**config.mk**
```make
export PLATFORM = ihp-sg13g2
export DESIGN_NAME = uart_apb_ctrl
export DESIGN_NICKNAME = d
export VERILOG_FILES = /design/src/rtl/uart_apb_pkg.sv /design/src/rtl/uart_tx_fifo.sv /design/src/rtl/uart_apb_ctrl.sv
export SDC_FILE = /design/constraint.sdc
export NUM_CORES = 1
export LEC_CHECK = 0
export BUFFER_PORTS_ARGS = -buffer_cell sg13g2_buf_2
export CAP_MARGIN = 5
export CORE_MARGIN = 24
export CORE_UTILIZATION = 45
export CTS_BUF_LIST = sg13g2_buf_8
export DETAILED_ROUTE_END_ITERATION = 7
export GPL_TIMING_DRIVEN = 0
export PLACE_DENSITY = 0.78
export SYNTH_ARGS = -nofsm -noshare
export SYNTH_HDL_FRONTEND = slang
export SYNTH_SLANG_ARGS = --single-unit
```
**constraint.sdc**
```tcl
create_clock -name clk -period 2.1 [get_ports clk]
set_clock_uncertainty 0.15 [all_clocks]
set_input_delay 0.21 -clock clk [delete_from_list [all_inputs] [get_ports clk]]
set_output_delay 0.21 -clock clk [all_outputs]
set_load 0.005 [all_outputs]
```
**src/rtl/uart_apb_pkg.sv**
```systemverilog
// uart_apb_pkg
// Shared definitions for the UART APB sequencer:
//   - APB register offsets of the UART slave (DATA, CTRL, BAUDDIV)
//   - FSM state encoding (legacy-compatible localparam constants)
//   - operation type of the transfer currently on the bus
//   - helper to zero-extend a data byte onto the 32-bit write bus
package uart_apb_pkg;

    localparam logic [11:0] ADDR_DATA = 12'h000;
    localparam logic [11:0] ADDR_CTRL = 12'h008;
    localparam logic [11:0] ADDR_BAUD = 12'h010;

    localparam logic [1:0] ST_IDLE   = 2'd0;
    localparam logic [1:0] ST_SETUP  = 2'd1;
    localparam logic [1:0] ST_ACCESS = 2'd2;
    localparam logic [1:0] ST_GAP    = 2'd3;

    typedef enum logic [1:0] {
        OP_BAUD = 2'd0,
        OP_CTRL = 2'd1,
        OP_DATA = 2'd2
    } op_e;

    // Data bytes go out on the low lane with the upper lanes cleared.
    function automatic logic [31:0] zext_byte(input logic [7:0] b);
        return {24'h00_0000, b};
    endfunction

endpackage

```
**src/rtl/uart_tx_fifo.sv**
```systemverilog
// uart_tx_fifo
// Small circular FIFO for bytes waiting to be written to the UART.
// Ports:
//   clk, rst_n        clock, asynchronous active-low reset (empties FIFO)
//   push, wdata       write request and data; ignored while full
//   pop               remove head entry; ignored while empty
//   rdata             current head entry (valid when !empty)
//   full, empty       occupancy flags derived from count
//   count             number of stored entries (0..DEPTH)
module uart_tx_fifo #(
    parameter int unsigned DEPTH = 4,
    parameter int unsigned WIDTH = 8
) (
    input  logic                     clk,
    input  logic                     rst_n,
    input  logic                     push,
    input  logic [WIDTH-1:0]         wdata,
    input  logic                     pop,
    output logic [WIDTH-1:0]         rdata,
    output logic                     full,
    output logic                     empty,
    output logic [$clog2(DEPTH):0]   count
);

    localparam int unsigned PTR_W = $clog2(DEPTH);
    localparam int unsigned CNT_W = PTR_W + 1;

    logic [WIDTH-1:0] mem_r [DEPTH];
    logic [PTR_W-1:0] wr_ptr_r;
    logic [PTR_W-1:0] rd_ptr_r;
    logic [CNT_W-1:0] count_r;
    logic             do_push_s;
    logic             do_pop_s;
    logic             full_s;
    logic             empty_s;

    // Occupancy flags and qualified push/pop strobes.
    always_comb begin
        full_s    = (count_r == CNT_W'(DEPTH));
        empty_s   = (count_r == {CNT_W{1'b0}});
        do_push_s = push && !full_s;
        do_pop_s  = pop && !empty_s;
    end

    // Pointer and count bookkeeping; pointers wrap naturally since DEPTH is a power of 2.
    always_ff @(posedge clk or negedge rst_n) begin
        if (!rst_n) begin
            wr_ptr_r <= {PTR_W{1'b0}};
            rd_ptr_r <= {PTR_W{1'b0}};
            count_r  <= {CNT_W{1'b0}};
        end else begin
            if (do_push_s) begin
                wr_ptr_r <= wr_ptr_r + PTR_W'(1);
            end
            if (do_pop_s) begin
                rd_ptr_r <= rd_ptr_r + PTR_W'(1);
            end
            case ({do_push_s, do_pop_s})
                2'b10:   count_r <= count_r + CNT_W'(1);
                2'b01:   count_r <= count_r - CNT_W'(1);
                default: count_r <= count_r;
            endcase
        end
    end

    // Storage array; contents are only meaningful where count says so, so no reset.
    always_ff @(posedge clk) begin
        if (do_push_s) begin
            mem_r[wr_ptr_r] <= wdata;
        end
    end

    assign rdata = mem_r[rd_ptr_r];
    assign full  = full_s;
    assign empty = empty_s;
    assign count = count_r;

endmodule

```
**src/rtl/uart_apb_ctrl.sv**
```systemverilog
// uart_apb_ctrl
// Write-only APB master that programs a UART (BAUDDIV then CTRL after reset
// or on request) and drains a byte FIFO into the DATA register, pacing data
// writes by one UART frame time.
// Ports:
//   clk, rst                 clock, asynchronous active-low reset
//   cfg_req/cfg_baud/cfg_ctrl  request a reprogram with the given values
//   tx_valid/tx_data/tx_ready  byte push interface (tx_ready = FIFO not full)
//   err_clr                  clears the sticky timeout flag
//   psel/penable/pwrite/paddr/pwdata/pready  APB master port
//   busy                     FSM active or bytes still queued
//   cfg_done                 last config sequence finished cleanly
//   err_timeout              sticky: an APB access timed out
module uart_apb_ctrl
    import uart_apb_pkg::*;
#(
    parameter int unsigned FIFO_DEPTH = 4,
    parameter logic [15:0] BAUD_RST   = 16'd434,
    parameter logic [31:0] CTRL_RST   = 32'h0000_0001,
    parameter int unsigned FRAME_BITS = 10,
    parameter int unsigned TIMEOUT    = 16
) (
    input  logic        clk,
    input  logic        rst,
    input  logic        cfg_req,
    input  logic [15:0] cfg_baud,
    input  logic [31:0] cfg_ctrl,
    input  logic        tx_valid,
    input  logic [7:0]  tx_data,
    output logic        tx_ready,
    input  logic        err_clr,
    output logic        psel,
    output logic        penable,
    output logic        pwrite,
    output logic [11:0] paddr,
    output logic [31:0] pwdata,
    input  logic        pready,
    output logic        busy,
    output logic        cfg_done,
    output logic        err_timeout
);

    localparam int unsigned CNT_W = $clog2(FIFO_DEPTH) + 1;
    localparam int unsigned BIT_W = $clog2(FRAME_BITS + 1);
    localparam int unsigned TO_W  = $clog2(TIMEOUT + 1);

    logic [1:0]       state_r;
    op_e              op_r;
    logic             psel_r;
    logic             penable_r;
    logic             pwrite_r;
    logic [11:0]      paddr_r;
    logic [31:0]      pwdata_r;
    logic             pend_r;
    logic [15:0]      pend_baud_r;
    logic [31:0]      pend_ctrl_r;
    logic [31:0]      run_ctrl_r;
    logic [15:0]      baud_shadow_r;
    logic [15:0]      div_cnt_r;
    logic [BIT_W-1:0] bit_cnt_r;
    logic [TO_W-1:0]  to_cnt_r;
    logic             cfg_done_r;
    logic             err_timeout_r;

    logic             start_cfg_s;
    logic             start_data_s;
    logic             xfer_done_s;
    logic             timeout_s;
    logic [15:0]      div_max_s;
    logic             div_wrap_s;
    logic             frame_end_s;
    logic [7:0]       fifo_head_s;
    logic             fifo_full_s;
    logic             fifo_empty_s;
    logic [CNT_W-1:0] fifo_count_s;

    uart_tx_fifo #(
        .DEPTH (FIFO_DEPTH),
        .WIDTH (8)
    ) u_fifo (
        .clk   (clk),
        .rst_n (rst),
        .push  (tx_valid),
        .wdata (tx_data),
        .pop   (start_data_s),
        .rdata (fifo_head_s),
        .full  (fifo_full_s),
        .empty (fifo_empty_s),
        .count (fifo_count_s)
    );

    // IDLE arbitration: a pending config always beats queued data.
    always_comb begin
        start_cfg_s  = 1'b0;
        start_data_s = 1'b0;
        if (state_r == ST_IDLE) begin
            if (pend_r) begin
                start_cfg_s = 1'b1;
            end else if (!fifo_empty_s) begin
                start_data_s = 1'b1;
            end else begin
                start_data_s = 1'b0;
            end
        end else begin
            start_cfg_s = 1'b0;
        end
    end

    // Access-phase outcome and frame-gap counter terminal conditions.
    always_comb begin
        xfer_done_s = 1'b0;
        timeout_s   = 1'b0;
        if (state_r == ST_ACCESS) begin
            xfer_done_s = pready;
            timeout_s   = !pready && (to_cnt_r == TO_W'(TIMEOUT - 1));
        end else begin
            xfer_done_s = 1'b0;
        end
        // A zero divider would never wrap; treat it as one clock per bit.
        if (baud_shadow_r == 16'd0) begin
            div_max_s = 16'd1;
        end else begin
            div_max_s = baud_shadow_r;
        end
        div_wrap_s  = (div_cnt_r == (div_max_s - 16'd1));
        frame_end_s = div_wrap_s && (bit_cnt_r == BIT_W'(FRAME_BITS - 1));
    end

    // Main sequencer: APB phases, op tracking, timeout and gap counters.
    always_ff @(posedge clk or negedge rst) begin
        if (!rst) begin
            state_r       <= ST_IDLE;
            op_r          <= OP_BAUD;
            psel_r        <= 1'b0;
            penable_r     <= 1'b0;
            pwrite_r      <= 1'b0;
            paddr_r       <= 12'h000;
            pwdata_r      <= 32'h0000_0000;
            run_ctrl_r    <= CTRL_RST;
            baud_shadow_r <= BAUD_RST;
            div_cnt_r     <= 16'd0;
            bit_cnt_r     <= {BIT_W{1'b0}};
            to_cnt_r      <= {TO_W{1'b0}};
        end else begin
            case (state_r)
                ST_IDLE: begin
                    if (start_cfg_s) begin
                        state_r    <= ST_SETUP;
                        op_r       <= OP_BAUD;
                        psel_r     <= 1'b1;
                        penable_r  <= 1'b0;
                        pwrite_r   <= 1'b1;
                        paddr_r    <= ADDR_BAUD;
                        pwdata_r   <= {16'h0000, pend_baud_r};
                        // CTRL value is frozen here so a re-queue cannot alter this sequence.
                        run_ctrl_r <= pend_ctrl_r;
                    end else if (start_data_s) begin
                        state_r   <= ST_SETUP;
                        op_r      <= OP_DATA;
                        psel_r    <= 1'b1;
                        penable_r <= 1'b0;
                        pwrite_r  <= 1'b1;
                        paddr_r   <= ADDR_DATA;
                        pwdata_r  <= zext_byte(fifo_head_s);
                    end
                end
                ST_SETUP: begin
                    state_r   <= ST_ACCESS;
                    penable_r <= 1'b1;
                    to_cnt_r  <= {TO_W{1'b0}};
                end
                ST_ACCESS: begin
                    if (pready) begin
                        case (op_r)
                            OP_BAUD: begin
                                // Chain straight into the CTRL setup phase, psel stays high.
                                baud_shadow_r <= pwdata_r[15:0];
                                state_r       <= ST_SETUP;
                                op_r          <= OP_CTRL;
                                penable_r     <= 1'b0;
                                paddr_r       <= ADDR_CTRL;
                                pwdata_r      <= run_ctrl_r;
                            end
                            OP_CTRL: begin
                                state_r   <= ST_IDLE;
                                psel_r    <= 1'b0;
                                penable_r <= 1'b0;
                                pwrite_r  <= 1'b0;
                            end
                            OP_DATA: begin
                                state_r   <= ST_GAP;
                                psel_r    <= 1'b0;
                                penable_r <= 1'b0;
                                pwrite_r  <= 1'b0;
                                div_cnt_r <= 16'd0;
                                bit_cnt_r <= {BIT_W{1'b0}};
                            end
                            default: begin
                                state_r   <= ST_IDLE;
                                psel_r    <= 1'b0;
                                penable_r <= 1'b0;
                                pwrite_r  <= 1'b0;
                            end
                        endcase
                    end else if (timeout_s) begin
                        // Abort: the byte or the rest of the config sequence is dropped.
                        state_r   <= ST_IDLE;
                        psel_r    <= 1'b0;
                        penable_r <= 1'b0;
                        pwrite_r  <= 1'b0;
                    end else begin
                        to_cnt_r <= to_cnt_r + TO_W'(1);
                    end
                end
                ST_GAP: begin
                    // Divider counts clocks per bit, bit counter counts divider wraps.
                    if (frame_end_s) begin
                        state_r <= ST_IDLE;
                    end else if (div_wrap_s) begin
                        div_cnt_r <= 16'd0;
                        bit_cnt_r <= bit_cnt_r + BIT_W'(1);
                    end else begin
                        div_cnt_r <= div_cnt_r + 16'd1;
                    end
                end
                default: begin
                    state_r   <= ST_IDLE;
                    psel_r    <= 1'b0;
                    penable_r <= 1'b0;
                    pwrite_r  <= 1'b0;
                end
            endcase
        end
    end

    // Pending config: latched on any request, consumed when a sequence starts.
    always_ff @(posedge clk or negedge rst) begin
        if (!rst) begin
            pend_r      <= 1'b1;
            pend_baud_r <= BAUD_RST;
            pend_ctrl_r <= CTRL_RST;
        end else if (cfg_req) begin
            pend_r      <= 1'b1;
            pend_baud_r <= cfg_baud;
            pend_ctrl_r <= cfg_ctrl;
        end else if (start_cfg_s) begin
            pend_r <= 1'b0;
        end
    end

    // cfg_done: cleared when a sequence starts, set only by a completed CTRL write.
    always_ff @(posedge clk or negedge rst) begin
        if (!rst) begin
            cfg_done_r <= 1'b0;
        end else if (start_cfg_s) begin
            cfg_done_r <= 1'b0;
        end else if (xfer_done_s && (op_r == OP_CTRL)) begin
            cfg_done_r <= 1'b1;
        end
    end

    // Sticky timeout flag; a clear wins over a coincident timeout.
    always_ff @(posedge clk or negedge rst) begin
        if (!rst) begin
            err_timeout_r <= 1'b0;
        end else if (err_clr) begin
            err_timeout_r <= 1'b0;
        end else if (timeout_s) begin
            err_timeout_r <= 1'b1;
        end
    end

    assign psel        = psel_r;
    assign penable     = penable_r;
    assign pwrite      = pwrite_r;
    assign paddr       = paddr_r;
    assign pwdata      = pwdata_r;
    assign cfg_done    = cfg_done_r;
    assign err_timeout = err_timeout_r;
    assign tx_ready    = !fifo_full_s;
    assign busy        = (state_r != ST_IDLE) || (fifo_count_s != {CNT_W{1'b0}});

endmodule

```
==> run metrics, run 1 <==
status complete, but fails checks; failing checks negative setup slack; clock power share roughly 15%; Setup WS post-layout -0.124 ns; max-cap check violation count 0; Multi-input gate area 6840 sq um; row count 51; pre-CTS setup slack -0.394 ns; CTS max path bufs 3; ANT nets after route 0; Max IR drop VDD slightly below 9000 uV; Startpoint Class flip-flop; CTS tree built; final setup fails 20; largest net degree at the start of global routing 9; Slowest cell on crit path nor4_2; Fmax about 0.45 GHz; GP Congestion between 0.5 and 0.6; max incr delay on CP 0.22 ns; layout cell share with drive strength beyond 1 ~15%; HPWL after DPL 27.9 mm; Worst-Skew Late Latency between 0.2 and 0.3 ns; number of global-route vias before repair 7723; power per standard cell area around 660 nW/um^2; worst path required time approximately 2.1 ns; DRT Metal2 WL around 20 mm; DR vias between 7k and 8k; Netlist cell types 37; DRC Markers 0; Syn-to-layout area delta 22.2%; Gate power share about a third; pins over their slew limit 0; Syn Area/Cell 19.8 sq um; Internal ~0.010 W; Starting DRT DRC Count about 480; Critical Path Fanout Max 8; Worst Max-Slew Pin Slew 0.423 ns; Initial DRT Pass Iterations 5; crit path buf inv count 4; crit-path cells nor4_2, nand3_1, nor4_2, a221oi_1, buf_1, or4_1, nor4_2, or2_1, buf_8, buf_16, buf_16, o21ai_1, a21o_1; Num Clock Sinks between 200 and 250; Core Region ~38000 sq um; diodes inserted 0; placed insts roughly 1.1k; final period utilization 106%; register area approximately 9900 sq um; first-pass GRT wire length around 56 mm; Slew headroom between 80% and 90%; Fill cells about 1.9k; post-route insts no fill about 1.2k; register area share after synthesis between 50% and 60%; sw power between 0.003 and 0.004 W; Leak approximately 1200 nW; die area between 60000 and 70000 sq um; Sw Ratio a little over a quarter; min Tclk post-route roughly 2.2 ns; Syn Std Cell Area 17600 sq um; Hold Crit Class input pin to flip-flop; H-tree Lvls 2; crit path capture type flip-flop; GRT Resource Usage Total under 10%; post-synthesis register bit count just over 200; most used flip-flop cell after synthesis dfrbpq_1; WL final 37.2 mm; Avg WL per Cell ~30 um; Reg power frac ~52%; final core utilization 56.5%; WHS roughly 0.026 ns; CP arrival about 2.2 ns; initial core utilization a little under half; chip height 246 um; Syn. warnings 1; CP dominant cell by count nor4_2; IO Pins 113; Top delay family on crit path simple AND/OR/NAND/NOR gates; unrepaired setup endpoints after global routing yes; vias per std cell around 6.2; Remaining Overflow, GRT 0; top cells by area, synth dfrbpq_1, mux2_1, o21ai_1, buf_1, nand2_1; PortBufs a little over 100; final hold vios 0; max-fanout violation count 0; kind of critical path flip-flop to flip-flop; routed length on Metal3 approximately 15 mm; Clk Tree Root Cell buf_8; nets@finish about 1.3k; WL Metal4 1.54 mm; largest area contributor in the netlist dfrbpq_1; number of tapcells 0; Mapped Cells just under 900; initial antenna violation count 0; die width about 250 um; clock-pin slew on the worst setup and hold paths about 0.03 ns; cts bufs inserted 31; Yosys top cell area share 56.1%
[final timing paths]
check	startpoint	to	slack (ns)	cells past startpoint
setup / recovery	baud_shadow_r[13]	div_cnt_r[9]	-0.12	13
hold / removal	cfg_baud[2]	pend_baud_r[2]	0.03	2
setup reg to reg	baud_shadow_r[13]	div_cnt_r[9]	-0.12	13
hold reg to reg	to_cnt_r[4]	to_cnt_r[4]	0.13	1
max in group asynchronous	rst	baud_shadow_r[15]	0.82	5
min in group asynchronous	rst	run_ctrl_r[4]	0.28	3
[area by class of cell]
cell class,count,share of cell area (%)
Inverter,36,0.909
Sequential cell,202,45.9
Clock inverter,1,0.0842
Buffer,78,3.47
Timing Repair Buffer,260,12.9
Clock buffer,33,3.61
Tie cell,42,1.41
Multi-Input combinational cell,570,31.7
[repair_timing]
item / in CTS / in global routing
hold buffers: 54 / 1
resized for setup: 29 / 20
endpoints found under the setup margin: 21 / 30
setup buffers: 17 / 20
endpoints found under the hold margin: 67 / 1
pin swaps: 15 / 17
[sequential cells by signal (all words and copies together), names as in the netlist, 3 cells and up]
signal         flops
pwdata            32
pend_ctrl_r       32
pend_baud_r       16
div_cnt_r         16
run_ctrl_r        32
baud_shadow_r     16
bit_cnt_r          4
u_fifo.mem_r      32
to_cnt_r           5
u_fifo.count       3
[power groups by stage]
| stage | sequential, W | clock [W] | combinational, W |
|---|---|---|---|
| global route | 0.00750 | 0.00226 | 0.00506 |
| detailed placement | 0.00744 | 0 | 0.00416 |
| CTS | 0.00741 | 0.00212 | 0.00448 |
| finish | 0.00741 | 0.00212 | 0.00468 |
| floorplan | 0.00728 | 0 | 0.00292 |
| global placement | 0.00743 | 0 | 0.00386 |
[cells by family (layout without fill, tap and decap cells)]
family | Yosys count | after routing | synth area share (%)
xor+xnor | 21 | 21 | 1.73
flops | 202 | 202 | 56.1
other cells | 2 | 42 | 0.0823
mux | 131 | 131 | 14.4
buf+inv | 119 | 408 | 5.47
compound gates | 146 | 146 | 8.19
simple gates | 272 | 272 | 14.0
[metal layers]
layer / global-route usage, % / vias up / share of wire, %
Metal2: 20.6 / 3482 / 55
Metal5: 0 / - / 0.0027
Metal3: 11.7 / 206 / 41
Metal4: 0.149 / 2 / 4.1
Metal1: - / 3887 / -
[layout by cell type (no fill, tap or decap), types with 20 or more instances in the layout]
cell type / synthesis / routed
buf_2: 6 / 111
o21ai_1: 75 / 75
buf_1: 66 / 153
tiehi: 1 / 32
nand2b_1: 22 / 20
buf_8: 5 / 41
mux2_1: 123 / 123
a21oi_1: 37 / 37
nor3_1: 22 / 20
inv_1: 36 / 36
nand3_1: 32 / 32
dlygate4sd3_1: 0 / 55
nand2_1: 53 / 53
nor2_1: 50 / 48
dfrbpq_1: 202 / 198
[Yosys cell counts (all sizes together) (14+ instances only)]
library cell / instances
nor3: 22
a21oi: 38
nand2: 54
nor2: 50
xnor2: 14
nand2b: 22
o21ai: 75
nand4: 14
dfrbpq: 202
and2: 20
nand3: 32
inv: 36
nor2b: 18
mux2: 123
a21o: 16
buf: 83
[per-stage QoR]
step / power, W / TNS, ns / instance area [sq um]
after floorplan: 0.0102 / 0 / 17900
after global placement: 0.0113 / -86.11 / 18800
after detailed placement: 0.0116 / -6.11 / 19300
after CTS: 0.0140 / -1.34 / 21300
after global routing: 0.0148 / -4.03 / 21600
final: 0.0142 / -1.52 / 21600
Power figures use the tool's default switching activity.
==> run 2, diff against run 1 <==
SYNTH_HIERARCHICAL = 1   (was not set)
==> run metrics, run 2 <==
unrepaired setup endpoints after global routing yes; CP arrival 2.19 ns (-0.03 ns); most common cell after layout, fill and taps aside dfrbpq_1; WL final 37.4 mm (+0.42%); worst path required time 2.11 ns (about the same); min-delay src cfg_req; first-pass GRT wire length 55.4 mm (-1.4%); WHS 0.0652 ns (+0.0389 ns); GRT Resource Usage Total 7.85% (-0.026 points); Starting DRT DRC Count 386 (-19%); diodes inserted 0 (unchanged); Synth top cells by count dfrbpq_1, mux2_1, nand2_1; Core Region 37900 sq um (-0.49%); CTS tree built; pins over their slew limit 0 (unchanged); Avg WL per Cell 30.5 um (+0.26%); Sw Ratio 26.3% (-0.31 points); die width 245 um (-0.31%); Reg power frac 52.8% (+0.6 points); top cells by area, synth dfrbpq_1, mux2_1, o21ai_1, nand2_1, a21oi_1; Leak 1180 nW (-1.8%); IO Pins 113 (unchanged); clock-pin slew on the worst setup and hold paths 0.03 ns (about the same); Yosys top cell area share 56.5% (+0.43 points); crit-path cells nand2b_2, or4_1, o21ai_1, mux2_1, a221oi_1, and4_2, buf_8, buf_16, nand3_1, and3_1, or3_1; Worst-Skew Late Latency 0.27 ns (about the same); final hold vios 0 (unchanged); die area 60100 sq um (-0.61%); GP Congestion 0.485 (-4.1%); layout cell share with drive strength beyond 1 17.6% (+2.3 points); Simple-Gate Fraction of Synth Area 14.1% (+0.11 points); Critical R2R Capture bit_cnt_r[2]; Setup WS post-layout -0.0838 ns (+0.0402 ns); final period utilization 104% (-1.9 points); Gate power share 32.2% (-0.7 points); Remaining Overflow, GRT 0 (unchanged); H-tree Lvls 2 (unchanged); Worst Hold Depth 2 (unchanged); cell with the most instances after synthesis dfrbpq_1; design area 21700 sq um (+0.59%); Cell Area, Placed 19200 sq um (-0.67%); max incr delay on CP 0.26 ns (+0.04 ns); cts bufs inserted 31 (unchanged); max-fanout violation count 0 (unchanged); Initial DRT Pass Iterations 4 (-1); complex-gate fraction of the synthesized area 8.93% (+0.75 points); vias per std cell 6.25 (+0.75%); setup slack, reg-to-reg -0.08 ns (+0.04 ns); power per standard cell area 656 nW/um^2 (-0.49%); DRC Markers 0 (unchanged); DR vias 7646 (+0.91%); Mapped Cells 872 (-2.4%); number of global-route vias before repair 7603 (-1.6%); initial antenna violation count 0 (unchanged); status complete, but fails checks; Max IR drop VDD 6250 uV (-29%); hold endpoint pend_ctrl_r[0]; multiplexer area fraction after synthesis 14.2% (-0.20 points); max-cap check violation count 0 (unchanged); Num Clock Sinks 202 (unchanged); Internal 0.0105 W (+0.52%); final core utilization 57.2% (+0.61 points); Netlist cell types 39 (+5.4%); crit path capture type flip-flop; worst reg2reg startpoint baud_shadow_r[6]; failing checks negative setup slack; HPWL after DPL 27.6 mm (-1.0%); nets@finish 1285 (+0.16%); Syn-to-layout area delta 23.9%; number of tapcells 0 (unchanged); Critical Path Fanout Max 6 (-2); Hold Crit Class input pin to flip-flop; ANT nets after route 0 (unchanged); Fill cells 1903 (+0.053%); post-synthesis register bit count 202 (unchanged); largest net degree at the start of global routing 9 (unchanged); row count 51 (unchanged); Clk Tree Root Cell buf_8; Syn Std Cell Area 17500 sq um (-0.76%); chip height 245 um (-0.31%); CTS max path bufs 3 (unchanged); Syn Area/Cell 20.1 sq um (+1.6%); min Tclk post-route 2.18 ns (-0.0402 ns); Fmax 0.458 GHz (+1.8%); kind of critical path flip-flop to flip-flop; register area share after synthesis 56.5% (+0.43 points); Worst Max-Slew Pin Slew 0.484 ns (+0.0616 ns); largest family of logic cells by synthesized area multiplexers; clock power share 14.9% (about the same); register area 9900 sq um (unchanged); R2R cell count 11 (-2); largest area contributor in the netlist dfrbpq_1; xor/xnor share of the synthesized area 1.24% (-0.48 points); initial core utilization 46.1% (-0.13 points); Startpoint Class flip-flop; sw power 0.00373 W (-1.1%); commonest cells after routing, fill and taps aside dfrbpq_1, buf_1, buf_2; final setup fails 19 (-5.0%); most used flip-flop cell after synthesis dfrbpq_1; setup_tns -1.04 ns (+0.475 ns); Syn. warnings 4 (+3); Multi-input gate area 6810 sq um (-0.40%); Slowest cell on crit path or4_1; PortBufs 100 (-0.99%); Slew headroom 80.7% (-2.5 points)
[run 2: changes by cell type after synthesis, moves of 10 or more]
| cell | before | now |
|---|---|---|
| a21oi_1 | 37 | 51 |
| and2_1 | 20 | 7 |
| buf_1 | 66 | 52 |
| nand2_1 | 53 | 85 |
| nand3_1 | 32 | 17 |
| nor2_1 | 50 | 36 |
| nor2b_1 | 17 | 7 |
[run 2: how the worst max path moves through the flow]
stage                startpoint            end  slack (ns)  depth (start not counted)
6_report       baud_shadow_r[6]   bit_cnt_r[2]       -0.08                         11
5_1_grt        baud_shadow_r[2]   div_cnt_r[5]       -0.15                         14
4_1_cts        baud_shadow_r[4]  div_cnt_r[13]       -0.01                         13
3_5_place_dp   baud_shadow_r[2]  div_cnt_r[13]       -0.57                         15
3_3_place_gp                rst   div_cnt_r[4]       -0.56                          1
2_1_floorplan  baud_shadow_r[4]   bit_cnt_r[2]        0.21                         12
[run 2: power by group through the flow]
stage	combinational [W]	sequential, W	clock (W)
finish	0.00458	0.00751	0.00212
global route	0.00497	0.00761	0.00226
detailed placement	0.00399	0.00753	0
global placement	0.00369	0.00753	0
floorplan	0.00277	0.00736	0
CTS	0.00427	0.00749	0.00212
[run 2: through the flow]
step,instances,power [W],setup WS [ns]
finish,1224,0.0142,-0.0838
global route,1224,0.0148,-0.152
CTS,1193,0.0139,-0.0116
detailed placement,1081,0.0115,-0.569
global placement,1012,0.0112,-0.558
floorplan,912,0.0101,0.206
[run 2: routing by layer]
layer	track usage [%]	vias up	wire length (um)
Metal5	0	-	0
Metal4	0.212	0	1510
Metal3	11.3	227	15000
Metal2	20.9	3544	20800
Metal1	-	3875	-
[run 2: cell families after synthesis]
logic type | after synthesis
AOI/OAI and AO/OA | 157
xor gates and xnor gates | 15
buffers and inverters | 104
DFF | 202
muxes | 128
other | 2
and+or+nand+nor | 264
[run 2: critical path: cells and delay by family (launching register included)]
kind | cells | cell delay (ns)
buf+inv | 2 | 0.17
simple gates | 6 | 1.04
flops | 1 | 0.22
mux | 1 | 0.21
compound gates | 2 | 0.28
[run 2: timing repair]
item,CTS,global route
hold buffers,56,1
setup buffers,23,32
pin swaps,12,21
setup endpoints to repair,37,65
resized for setup,34,30
endpoints found under the hold margin,78,1
[run 2: cell type report]
class / count / share of cell area, %
inverters: 30 / 0.778
clock inverters: 1 / 0.0837
tie cells: 42 / 1.41
repair buffers: 280 / 14.0
clock buffers: 33 / 3.59
multi-input cells: 564 / 31.4
plain buffers: 72 / 3.10
flip-flops and latches: 202 / 45.7
